## src/rtl/root500_child_dispatcher.sv

```systemverilog
// root500_child_dispatcher: FIFO-buffered round-robin dispatcher that offers each word to one enabled child.
module root500_child_dispatcher #(
  parameter int NUM_CHILD = 5,
  parameter int DATA_W = 32,
  parameter int DEPTH = 4,
  localparam int SW = $clog2(NUM_CHILD),
  localparam int CW = $clog2(DEPTH) + 1,
  localparam int AW = $clog2(DEPTH)
) (
  input  logic                 clk,
  input  logic                 rst_n,
  input  logic                 in_valid,
  output logic                 in_ready,
  input  logic [DATA_W-1:0]    in_data,
  input  logic [NUM_CHILD-1:0] child_en,
  output logic [NUM_CHILD-1:0] out_valid,
  input  logic [NUM_CHILD-1:0] out_ready,
  output logic [DATA_W-1:0]    out_data,
  output logic [SW-1:0]        out_sel,
  output logic [CW-1:0]        fifo_count,
  output logic [15:0]          dispatch_cnt
);
  logic [DATA_W-1:0] r_mem [DEPTH];
  logic [AW-1:0]     r_wp, r_rp;
  logic [CW-1:0]     r_count;
  logic [SW-1:0]     r_ptr;
  logic              r_offering;
  logic [DATA_W-1:0] r_data;
  logic [15:0]       r_dcnt;
  logic              w_push, w_accept, w_start, w_skip, w_found;
  logic [SW-1:0]     w_nxt, w_inc, w_ptr_nxt;
  logic [DATA_W-1:0] w_head;

  function automatic logic [SW-1:0] wrap(input int v);
    return SW'(v % NUM_CHILD);
  endfunction

  assign in_ready     = rst_n & (r_count < CW'(DEPTH));
  assign w_push       = in_valid & in_ready;
  assign w_accept     = r_offering & out_ready[r_ptr];
  // An empty FIFO forwards the incoming word so it can be offered the very next cycle.
  assign w_head       = (r_count != '0) ? r_mem[r_rp] : in_data;
  assign w_start      = !r_offering & ((r_count != '0) | w_push) & child_en[r_ptr];
  assign w_skip       = !r_offering & !child_en[r_ptr];
  assign w_inc        = (r_ptr == SW'(NUM_CHILD - 1)) ? '0 : r_ptr + 1'b1;
  assign w_ptr_nxt    = w_accept ? (w_found ? w_nxt : w_inc) : (w_skip & w_found) ? w_nxt : r_ptr;
  assign out_valid    = r_offering ? (NUM_CHILD'(1) << r_ptr) : '0;
  assign out_data     = r_data;
  assign out_sel      = r_ptr;
  assign fifo_count   = r_count;
  assign dispatch_cnt = r_dcnt;

  // Nearest enabled child after the pointer; descending loop lets the closest one win.
  always_comb begin
    w_found = 1'b0;
    w_nxt   = r_ptr;
    for (int k = NUM_CHILD - 1; k >= 1; k--)
      if (child_en[wrap(int'(r_ptr) + k)]) begin
        w_found = 1'b1;
        w_nxt   = wrap(int'(r_ptr) + k);
      end
  end

  always_ff @(posedge clk)
    if (w_push) r_mem[r_wp] <= in_data;

  always_ff @(posedge clk or negedge rst_n) begin
    if (!rst_n) begin
      r_wp       <= '0;
      r_rp       <= '0;
      r_count    <= '0;
      r_ptr      <= '0;
      r_offering <= 1'b0;
      r_data     <= '0;
      r_dcnt     <= '0;
    end else begin
      if (w_push) r_wp <= r_wp + 1'b1;
      if (w_accept) begin
        r_rp   <= r_rp + 1'b1;
        r_dcnt <= r_dcnt + 1'b1;
      end
      r_count <= r_count + CW'(w_push) - CW'(w_accept);
      if (w_start) begin
        r_offering <= 1'b1;
        r_data     <= w_head;
      end else if (w_accept) r_offering <= 1'b0;
      r_ptr <= w_ptr_nxt;
    end
  end
endmodule

```

## config.mk

```make
export PLATFORM = asap7
export DESIGN_NAME = root500_child_dispatcher
export DESIGN_NICKNAME = d
export VERILOG_FILES = /design/src/rtl/root500_child_dispatcher.sv
export SDC_FILE = /design/constraint.sdc
export NUM_CORES = 1
export LEC_CHECK = 0
export ABC_AREA = 1
export BUFFER_PORTS_ARGS = -buffer_cell BUFx2_ASAP7_75t_R
export CORE_UTILIZATION = 60
export CORNER = TC
export DETAILED_ROUTE_END_ITERATION = 16
export PLACE_DENSITY_LB_ADDON = 0.3
export SYNTH_ARGS = -nofsm -noshare
export SYNTH_HDL_FRONTEND = slang
export SYNTH_SLANG_ARGS = --single-unit
export TNS_END_PERCENT = 10
```

## constraint.sdc

```tcl
# times in ps, capacitances in fF
create_clock -name clk -period 1090 [get_ports clk]
set_clock_uncertainty 15 [all_clocks]
set_input_delay 218 -clock clk [delete_from_list [all_inputs] [get_ports clk]]
set_output_delay 218 -clock clk [all_outputs]
set_load 2 [all_outputs]
```

==> summary.txt, run 1 <==
DRT Wirelength = 2.54 mm
Crit path depth = 8
Relative slew margins = 12.9%
share of the yosys chip area belonging to registers = 42.9%
# IOs = 105
RSZ-0062 raised after global routing = no
critical path's slowest cell = AOI211x1
Die Ht = 17.2 um
Inserted Clock Buffers = 17
Final Setup Violations = 0
root buffer cell = BUFx4
Starting Density = 60.7%
CP arrival = 711 ps
CP Capture Type = register
Pint = 0.826 mW
post-synth cell types = 36
syn_area_per_cell = 0.129 um2
Setup Buffers After CTS = 0
outcome = completed
CTS clk-pin slew, worst paths = 19 ps
max-cap violations = 0
switch share = 38.8%
clock tree buffer depth = 2
crit-path max FO = 61
worst-margin pin slew = 279 ps
wire per inst = 1.92 um
DR pass1 iterations = 3
total congestion overflow = 0
die area = 297 um2
Power, Total = 1.35 mW
Final HPWL DP = 1.61 mm
Die Width = 17.2 um
Port Buffer Count = 104
# H-tree levels = 4
area grow syn2layout = 11.3%
flop2flop setup slack = 499 ps
critical path class = in2reg
via count = 9382
crit-path cells = BUFx2 -> BUFx3 -> AND3x1 -> INVx1 -> AOI211x1 -> BUFx3 -> NOR2x1 -> AO21x1
Post-DRT Antenna Nets = 0
DP Area = 148 um2
Total GRT Usage = 10.5%
CP endpoint = out_data[5]
HP Class = reg2reg
CORE AREA = 229 um2
fin crit period = 652 ps
DR WL M4 = 227 um
number of diodes = 0
first-pass GRT wire length = 4.18 mm
sequential share of power = 34.7%
Final Max Tran Viols = 0
most frequent cells in the layout = 327 x AO21x1, 206 x NOR2x1, 128 x DFFHQNx1
combinational share of power = 51.5%
most common cell after layout, fill and taps aside = AO21x1
Leak Pwr = 111 nW
Critical Path Source = rst_n
WL M2 = 999 um
max incr delay on CP = 116 ps
Hold Buf Count CTS = 0
CP bufs+invs = 4
CTS-repair resized insts = 0
Yosys warnings = 1
peak supply drop = 3.10 mV
Post-Syn Area = 139 um2
RR Startpoint = fifo_count[2]
fin util = 67.5%
WL M3 = 1.25 mm
Synth Register Bits = 187
Fin Setup TNS = 0 ps
Worst-Skew Late Latency = 85 ps
R2R depth = 6
share of cells above drive strength 1 = 17.4%
cell family with most CP delay = buffers and inverters
largest net degree at the start of global routing = 67
sw power = 0.525 mW
Detailed Route Iter0 Violations = 222
# rows = 56
Final Hold Viols = 0
cell mode on critical path = BUFx3
# clock sinks = 187
Max Fclk = 1530 MHz
vias in the first global route = 8733
Syn Inst Count = 1076
GPL Wtd Cong = 0.592
crit share post-route = 59.9%
CTS tree = built
R2R Path End = out_data[5]
Worst setup SP type = input port
P per Cell Area = 8720 mW/mm2
post-route cell area = 155 um2
final net count = 1245
Req. time, crit path = 1148 ps
clock share of power = 13.8%
# DRC = 0
drt via density = 7.09
sequential cells by signal, indices dropped and copies added (netlist names):
| signal | count |
|---|---|
| out_sel | 3 |
| dispatch_cnt | 16 |
| out_data | 32 |
| r_mem | 128 |
| fifo_count | 3 |
| r_offering | 1 |
| r_wp | 2 |
| r_rp | 2 |
worst min-delay path, stage by stage, from the launching register on:
cell and delay (ps):
DFFHQNx1 53, NOR2x1 13, AO21x1 19
stage by stage:
step,worst slack [ps],cells,hold WS [ps]
after detailed placement,364,1292,55.5
after global routing,419,1324,57.3
after global placement,374,1292,55.5
after CTS,447,1324,56.1
final,438,1324,55.9
after floorplan,619,1134,54.0
final cells by class:
class / count / area (um2)
clock buffer: 22 / 4.87
clock inverter: 10 / 2.04
inverter: 85 / 3.86
tie: 59 / 2.58
fill: 1272 / 74.5
sequential: 187 / 59.7
tap: 112 / 3.27
timing repair buffer: 113 / 8.37
multi-input combinational: 736 / 70.2
routing by layer:
metal | global-route usage, % | part of all wire (%) | vias up
M2 | 25.3 | 39 | 5061
M1 | - | - | 3726
M5 | 2.72 | 2.8 | 0
M6 | 0 | 0 | 0
M4 | 2.47 | 8.9 | 79
M7 | 0 | 0 | -
M3 | 20.9 | 49 | 516
Yosys cell counts:
| library cell | number | area (um2) |
|---|---|---|
| XOR2x2 | 22 | 3.53 |
| XNOR2x2 | 1 | 0.160 |
| FAx1 | 1 | 0.204 |
| XNOR2x1 | 1 | 0.175 |
| TIEHIx1 | 1 | 0.0437 |
| INVx3 | 1 | 0.0729 |
| NOR2x1 | 206 | 18.0 |
| BUFx3 | 2 | 0.175 |
| INVx1 | 81 | 3.54 |
| OAI21x1 | 26 | 3.03 |
| AND3x1 | 15 | 1.31 |
| BUFx5 | 1 | 0.117 |
| DFFASRHQNx1 | 59 | 22.4 |
| DFFHQNx1 | 128 | 37.3 |
| AND2x2 | 15 | 1.31 |
| BUFx6f | 6 | 0.875 |
| BUFx2 | 58 | 4.23 |
| INVx6 | 1 | 0.117 |
| OR3x1 | 3 | 0.262 |
| AO21x1 | 327 | 28.6 |
| OA21x2 | 12 | 1.22 |
| NAND3x2 | 1 | 0.292 |
| AND2x4 | 1 | 0.146 |
| NOR2x2 | 4 | 0.583 |
| AOI22x1 | 1 | 0.146 |
| NAND2x1 | 33 | 2.89 |
| OA211x2 | 1 | 0.117 |
| INVx2 | 2 | 0.117 |
| AOI21x1 | 48 | 5.60 |
| OR4x1 | 1 | 0.102 |
| NAND2x2 | 3 | 0.437 |
| NOR3x1 | 3 | 0.481 |
| AO22x1 | 4 | 0.525 |
| AOI211x1 | 2 | 0.350 |
| OR2x2 | 1 | 0.0875 |
| NAND3x1 | 4 | 0.642 |
cells by family (layout without fill, tap and decap cells):
| family | Yosys count | count (layout) | synth area share (%) |
|---|---|---|---|
| XOR/XNOR | 24 | 24 | 2.78 |
| flip-flops | 187 | 187 | 42.9 |
| other | 1 | 59 | 0.0314 |
| AO/OA/AOI/OAI | 421 | 421 | 28.4 |
| buffers and inverters | 152 | 230 | 6.64 |
| AND/OR/NAND/NOR | 290 | 290 | 19.1 |
| adder cells (fa/ha/maj) | 1 | 1 | 0.147 |
power groups by stage:
stage	Combinational (mW)	Sequential (mW)	Clock [mW]
2_1_floorplan	0.629	0.458	0
3_3_place_gp	0.685	0.474	0
3_5_place_dp	0.693	0.475	0
4_1_cts	0.696	0.468	0.188
5_1_grt	0.731	0.475	0.193
6_report	0.695	0.468	0.187
how the worst min path moves through the flow:
stage | startpoint | to | slack, ps | cells past startpoint
6_report | r_mem[0][16] | r_mem[0][16] | 56 | 2
5_1_grt | r_mem[3][21] | r_mem[3][21] | 57 | 2
4_1_cts | r_mem[3][10] | r_mem[3][10] | 56 | 2
3_5_place_dp | r_mem[0][16] | r_mem[0][16] | 56 | 2
3_3_place_gp | r_mem[1][12] | r_mem[1][12] | 56 | 2
2_1_floorplan | r_mem[2][0] | r_mem[2][0] | 54 | 2
Note: power is estimated with default switching activity, not from simulation.
==> run 2, diff against run 1 <==
--- a/config.mk
+++ b/config.mk
@@ -5,7 +5,7 @@
 export SDC_FILE = /design/constraint.sdc
 export NUM_CORES = 1
 export LEC_CHECK = 0
-export ABC_AREA = 1
+export ABC_AREA = 0
 export BUFFER_PORTS_ARGS = -buffer_cell BUFx2_ASAP7_75t_R
 export CORE_UTILIZATION = 60
 export CORNER = TC
==> constraint.sdc (replaced) <==
# times in ps, capacitances in fF
create_clock -name clk -period 670 [get_ports clk]
set_clock_uncertainty 15 [all_clocks]
set_input_delay 134 -clock clk [delete_from_list [all_inputs] [get_ports clk]]
set_output_delay 134 -clock clk [all_outputs]
set_load 2 [all_outputs]
==> run 2 against run 1 <==
Flip-flop and latch count is the same. Highest routed layer unchanged. Final cell count is essentially flat. Register-to-register slack lost 300 ps. Via count grew 0.42%. Final area shrank 0.36%. Synthesized cell count grew 0.19%. Combinational power grew 54%. Largest power group unchanged.
==> summary.txt, run 2 <==
GPL Wtd Cong = 0.565
max FFs per register = 128
Hold Buf Count CTS = 0
CP Capture Type = output pin
Final HPWL DP = 1.57 mm
via count = 9421
area grow syn2layout = 11.5%
Syn Inst Count = 1078
Post-DRT Antenna Nets = 0
FFs w/ async S/R, synth = 31.6%
Fin Setup TNS = 0 ps
Final Hold Viols = 0
RR Startpoint = out_sel[0]
Synth Register Bits = 187
share of the yosys chip area belonging to registers = 43.1%
P per Cell Area = 13700 mW/mm2
# IOs = 105
synth cell count leaders = 169 x AO21x1, 166 x NOR2x1, 129 x INVx1
worst-margin pin slew = 203 ps
max-cap violations = 0
top-count cell post-synth = AO21x1
Die Width = 17.2 um
post-synth top area share = 27.0%
CTS-repair resized insts = 0
ys flop type = DFFHQNx1
Leak Pwr = 112 nW
hold endpoint = dispatch_cnt[15]
critical path class = reg2out
# DRC = 0
DRT Wirelength = 2.48 mm
clock tree buffer depth = 2
share of cells above drive strength 1 = 26.1%
CTS clk-pin slew, worst paths = 19 ps
post-synth cell types = 41
post-synth top area cell = DFFHQNx1
Worst setup SP type = register
Yosys warnings = 1
flop2flop setup slack = 199 ps
HP Class = reg2reg
total congestion overflow = 0
# H-tree levels = 4
Worst-Skew Late Latency = 87 ps
vias in the first global route = 8674
Post-Syn Area = 138 um2
largest net degree at the start of global routing = 92
CORE AREA = 225 um2
Max Fclk = 2110 MHz
most frequent cells in the layout = 169 x AO21x1, 166 x NOR2x1, 129 x INVx1
Req. time, crit path = 521 ps
root buffer cell = BUFx4
crit-path max FO = 18
R2R depth = 10
syn_area_per_cell = 0.128 um2
number of diodes = 0
first-pass GRT wire length = 4.10 mm
outcome = completed
# clock sinks = 187
drt via density = 7.12
R2R Path End = fifo_count[2]
Setup Buffers After CTS = 0
Relative slew margins = 36.6%
final net count = 1246
Final Setup Violations = 0
# rows = 55
Starting Density = 61.7%
Detailed Route Iter0 Violations = 260
most common cell after layout, fill and taps aside = AO21x1
die area = 296 um2
top cells by area, synth = DFFHQNx1 27%, DFFASRHQNx1 16%, AO21x1 11%
fin crit period = 473 ps
crit share post-route = 70.6%
CP arrival = 324 ps
Die Ht = 17.2 um
largest register by flop count = r_mem
Port Buffer Count = 104
filler cell count = 1219
Inserted Clock Buffers = 17
hold path start = dispatch_cnt[15]
DR pass1 iterations = 4
peak supply drop = 5.28 mV
worst hold slack = 49.9 ps
wire per inst = 1.88 um
hold depth = 2
Total GRT Usage = 10.3%
Final Max Tran Viols = 0
RSZ-0062 raised after global routing = no
CTS tree = built
run 2: where the power goes:
part / internal (mW) / total, mW / switching (mW)
clock network: 0.140 / 0.278 / 0.138
registers: 0.628 / 0.763 / 0.136
logic: 0.577 / 1.07 / 0.496
run 2: cells by family (layout without fill, tap and decap cells):
kind of cell	after synthesis	after routing	synth area share (%)
compound gates	318	318	23.8
buf+inv	208	285	8.36
simple gates	339	339	21.7
flops	187	187	43.1
fa+ha+maj	2	2	0.242
other cells	1	59	0.0316
xor+xnor	23	23	2.72
run 2: how the worst max path moves through the flow:
stage | from | to | slack, ps
3_5_place_dp | out_ready[0] | fifo_count[2] | 194
2_1_floorplan | out_ready[0] | fifo_count[2] | 227
5_1_grt | out_sel[1] | out_valid[3] | 183
6_report | out_sel[1] | out_valid[3] | 197
4_1_cts | out_sel[1] | out_valid[3] | 195
3_3_place_gp | out_ready[0] | fifo_count[2] | 197
run 2: per-layer routing:
layer | vias to the layer above | wire length [um] | GRT usage [%]
M6 | 0 | 0 | 0
M3 | 507 | 1200 | 20.3
M2 | 5099 | 971 | 25.1
M7 | - | 0 | 0
M4 | 76 | 228 | 2.41
M1 | 3739 | - | -
M5 | 0 | 83 | 2.90
run 2: area by class of cell:
cell class                      instances  area, um2  share of cell area, %
Multi-Input combinational cell        682       67.2                   43.5
Sequential cell                       187       59.7                   38.7
Timing Repair Buffer                  122       9.39                   6.08
Inverter                              131       5.77                   3.74
Clock buffer                           20       4.08                   2.64
Tap cell                              110       3.21                   2.08
Tie cell                               59       2.58                   1.67
Clock inverter                         12       2.48                   1.61
run 2: worst max-delay path, cell delays in order (launching register included):
cell and delay (ps):
DFFASRHQNx1 100, BUFx3 53, OR3x1 46, NOR2x1 13, BUFx2 23
run 2: stage by stage:
stage	util, %	instance area, um2	cells	total power, mW	setup WS, ps
after global placement	65.8	148	1291	1.83	197
after global routing	68.7	154	1323	2.19	183
after detailed placement	65.8	148	1291	1.84	194
after CTS	68.7	154	1323	2.12	195
final	68.7	154	1323	2.11	197
after floorplan	-	141	1136	1.72	227
==> run 3, diff against run 2 <==
==> constraint.sdc (replaced) <==
# times in ps, capacitances in fF
create_clock -name clk -period 470 [get_ports clk]
set_clock_uncertainty 15 [all_clocks]
set_input_delay 94 -clock clk [delete_from_list [all_inputs] [get_ports clk]]
set_output_delay 94 -clock clk [all_outputs]
set_load 2 [all_outputs]
==> run 3 against run 2 <==
Setup slack worse by 150 ps. Final area is 0.30% lower. Combinational power grew 44%. First-iteration DRC count up 23%. Critical path type is now reg2reg. Critical endpoint is now out_data[12]. Largest power group unchanged. Highest routed layer unchanged.
==> summary.txt, run 3 (synthesis results as in run 2) <==
DR WL M4 = 241 um
final non-filler cell total = 1326
# IOs = 105
CTS-repair resized insts = 0
crit share post-route = 90.9%
max-cap violations = 0
HP Class = in2reg
# clock sinks = 187
hold depth = 2
root buffer cell = BUFx4
Port Buffer Count = 104
DR pass1 iterations = 4
max FFs per register = 128
DRT Wirelength = 2.47 mm
Fin Setup TNS = 0 ps
number of diodes = 0
vias in the first global route = 8554
CTS tree = built
# H-tree levels = 4
WL M3 = 1.17 mm
Final Setup Violations = 0
CTS clk-pin slew, worst paths = 19 ps
flop2flop setup slack = 43 ps
Setup Buffers After CTS = 0
Starting Density = 61.7%
most frequent cells in the layout = 169 x AO21x1, 166 x NOR2x1, 129 x INVx1
CP Capture Type = register
Final Max Tran Viols = 0
# rows = 55
filler cell count = 1203
GPL Wtd Cong = 0.571
drt via density = 7.10
clock tree buffer depth = 2
total congestion overflow = 0
Inserted Clock Buffers = 17
Leak Pwr = 112 nW
R2R depth = 9
Worst-Skew Late Latency = 85 ps
DP Area = 148 um2
CP arrival = 489 ps
Final HPWL DP = 1.61 mm
CORE AREA = 225 um2
Post-DRT Antenna Nets = 0
Relative slew margins = 25.3%
critical path class = reg2reg
share of cells above drive strength 1 = 26.3%
fin crit period = 427 ps
die area = 296 um2
RR Startpoint = out_sel[1]
final net count = 1249
Register Area = 59.7 um2
hold endpoint = r_mem[0][22]
R2R Path End = out_data[12]
first-pass GRT wire length = 4.05 mm
# DRC = 0
most common cell after layout, fill and taps aside = AO21x1
Worst setup SP type = register
Die Width = 17.2 um
area grow syn2layout = 11.1%
Place WS = 56.8 ps
Max Fclk = 2340 MHz
peak supply drop = 6.43 mV
RSZ-0062 raised after global routing = no
multi-input logic area = 67.2 um2
Req. time, crit path = 532 ps
wire per inst = 1.86 um
fin util = 68.5%
largest register by flop count = r_mem
Detailed Route Iter0 Violations = 319
WL M2 = 971 um
P per Cell Area = 19500 mW/mm2
via count = 9418
worst-margin pin slew = 239 ps
placed cells = 1294
Final Hold Viols = 0
Die Ht = 17.2 um
Setup WS post-layout = 42.7 ps
largest net degree at the start of global routing = 92
outcome = completed
hold path start = in_data[22]
crit-path max FO = 32
post-route cell area = 154 um2
Hold Buf Count CTS = 0
Total GRT Usage = 10.2%
-- run 3: layout make-up --
type	instances	area share, %
sequential	187	38.8
clock buffer	21	2.62
timing repair buffer	125	6.39
multi-input combinational	682	43.6
clock inverter	11	1.05
tap	110	2.08
tie	59	1.68
inverter	131	3.75
-- run 3: worst max-delay path by stage --
stage	from	end	slack, ps	depth (start not counted)
floorplan	out_sel[0]	fifo_count[2]	64	9
global placement	out_ready[0]	fifo_count[2]	58	10
detailed placement	out_ready[0]	fifo_count[2]	57	10
CTS	out_sel[1]	out_data[15]	53	9
global route	out_sel[1]	out_data[15]	37	9
finish	out_sel[1]	out_data[12]	43	9
-- run 3: metrics by stage --
step / total power [mW] / hold slack, ps
4_1_cts: 3.01 / 18.0
6_report: 3.01 / 19.9
5_1_grt: 3.11 / 15.7
2_1_floorplan: 2.45 / 50.8
3_5_place_dp: 2.63 / 52.4
3_3_place_gp: 2.62 / 50.4
-- run 3: worst max-delay path: stages (launching register included) --
cell and delay [ps]:
DFFASRHQNx1 89, BUFx3 48, NAND2x1 19, OA211x2 39, OA33x2 42, INVx1 11
OA211x2 54, BUFx6f 42, NOR2x1 19, AO21x1 25
-- run 3: report_power, final --
part | total [mW] | internal, mW | switching [mW]
clock | 0.379 | 0.191 | 0.188
sequential | 1.09 | 0.895 | 0.191
combinational | 1.54 | 0.832 | 0.709
total | 3.01 | 1.92 | 1.09
-- run 3: routing by layer --
layer	part of all wire, %	global-route usage, %	vias to the layer above
M7	0	0	-
M6	0	0	0
M5	3.4	3.07	0
M4	9.8	2.40	78
M3	47	19.7	554
M2	39	24.8	5039
M1	-	-	3747
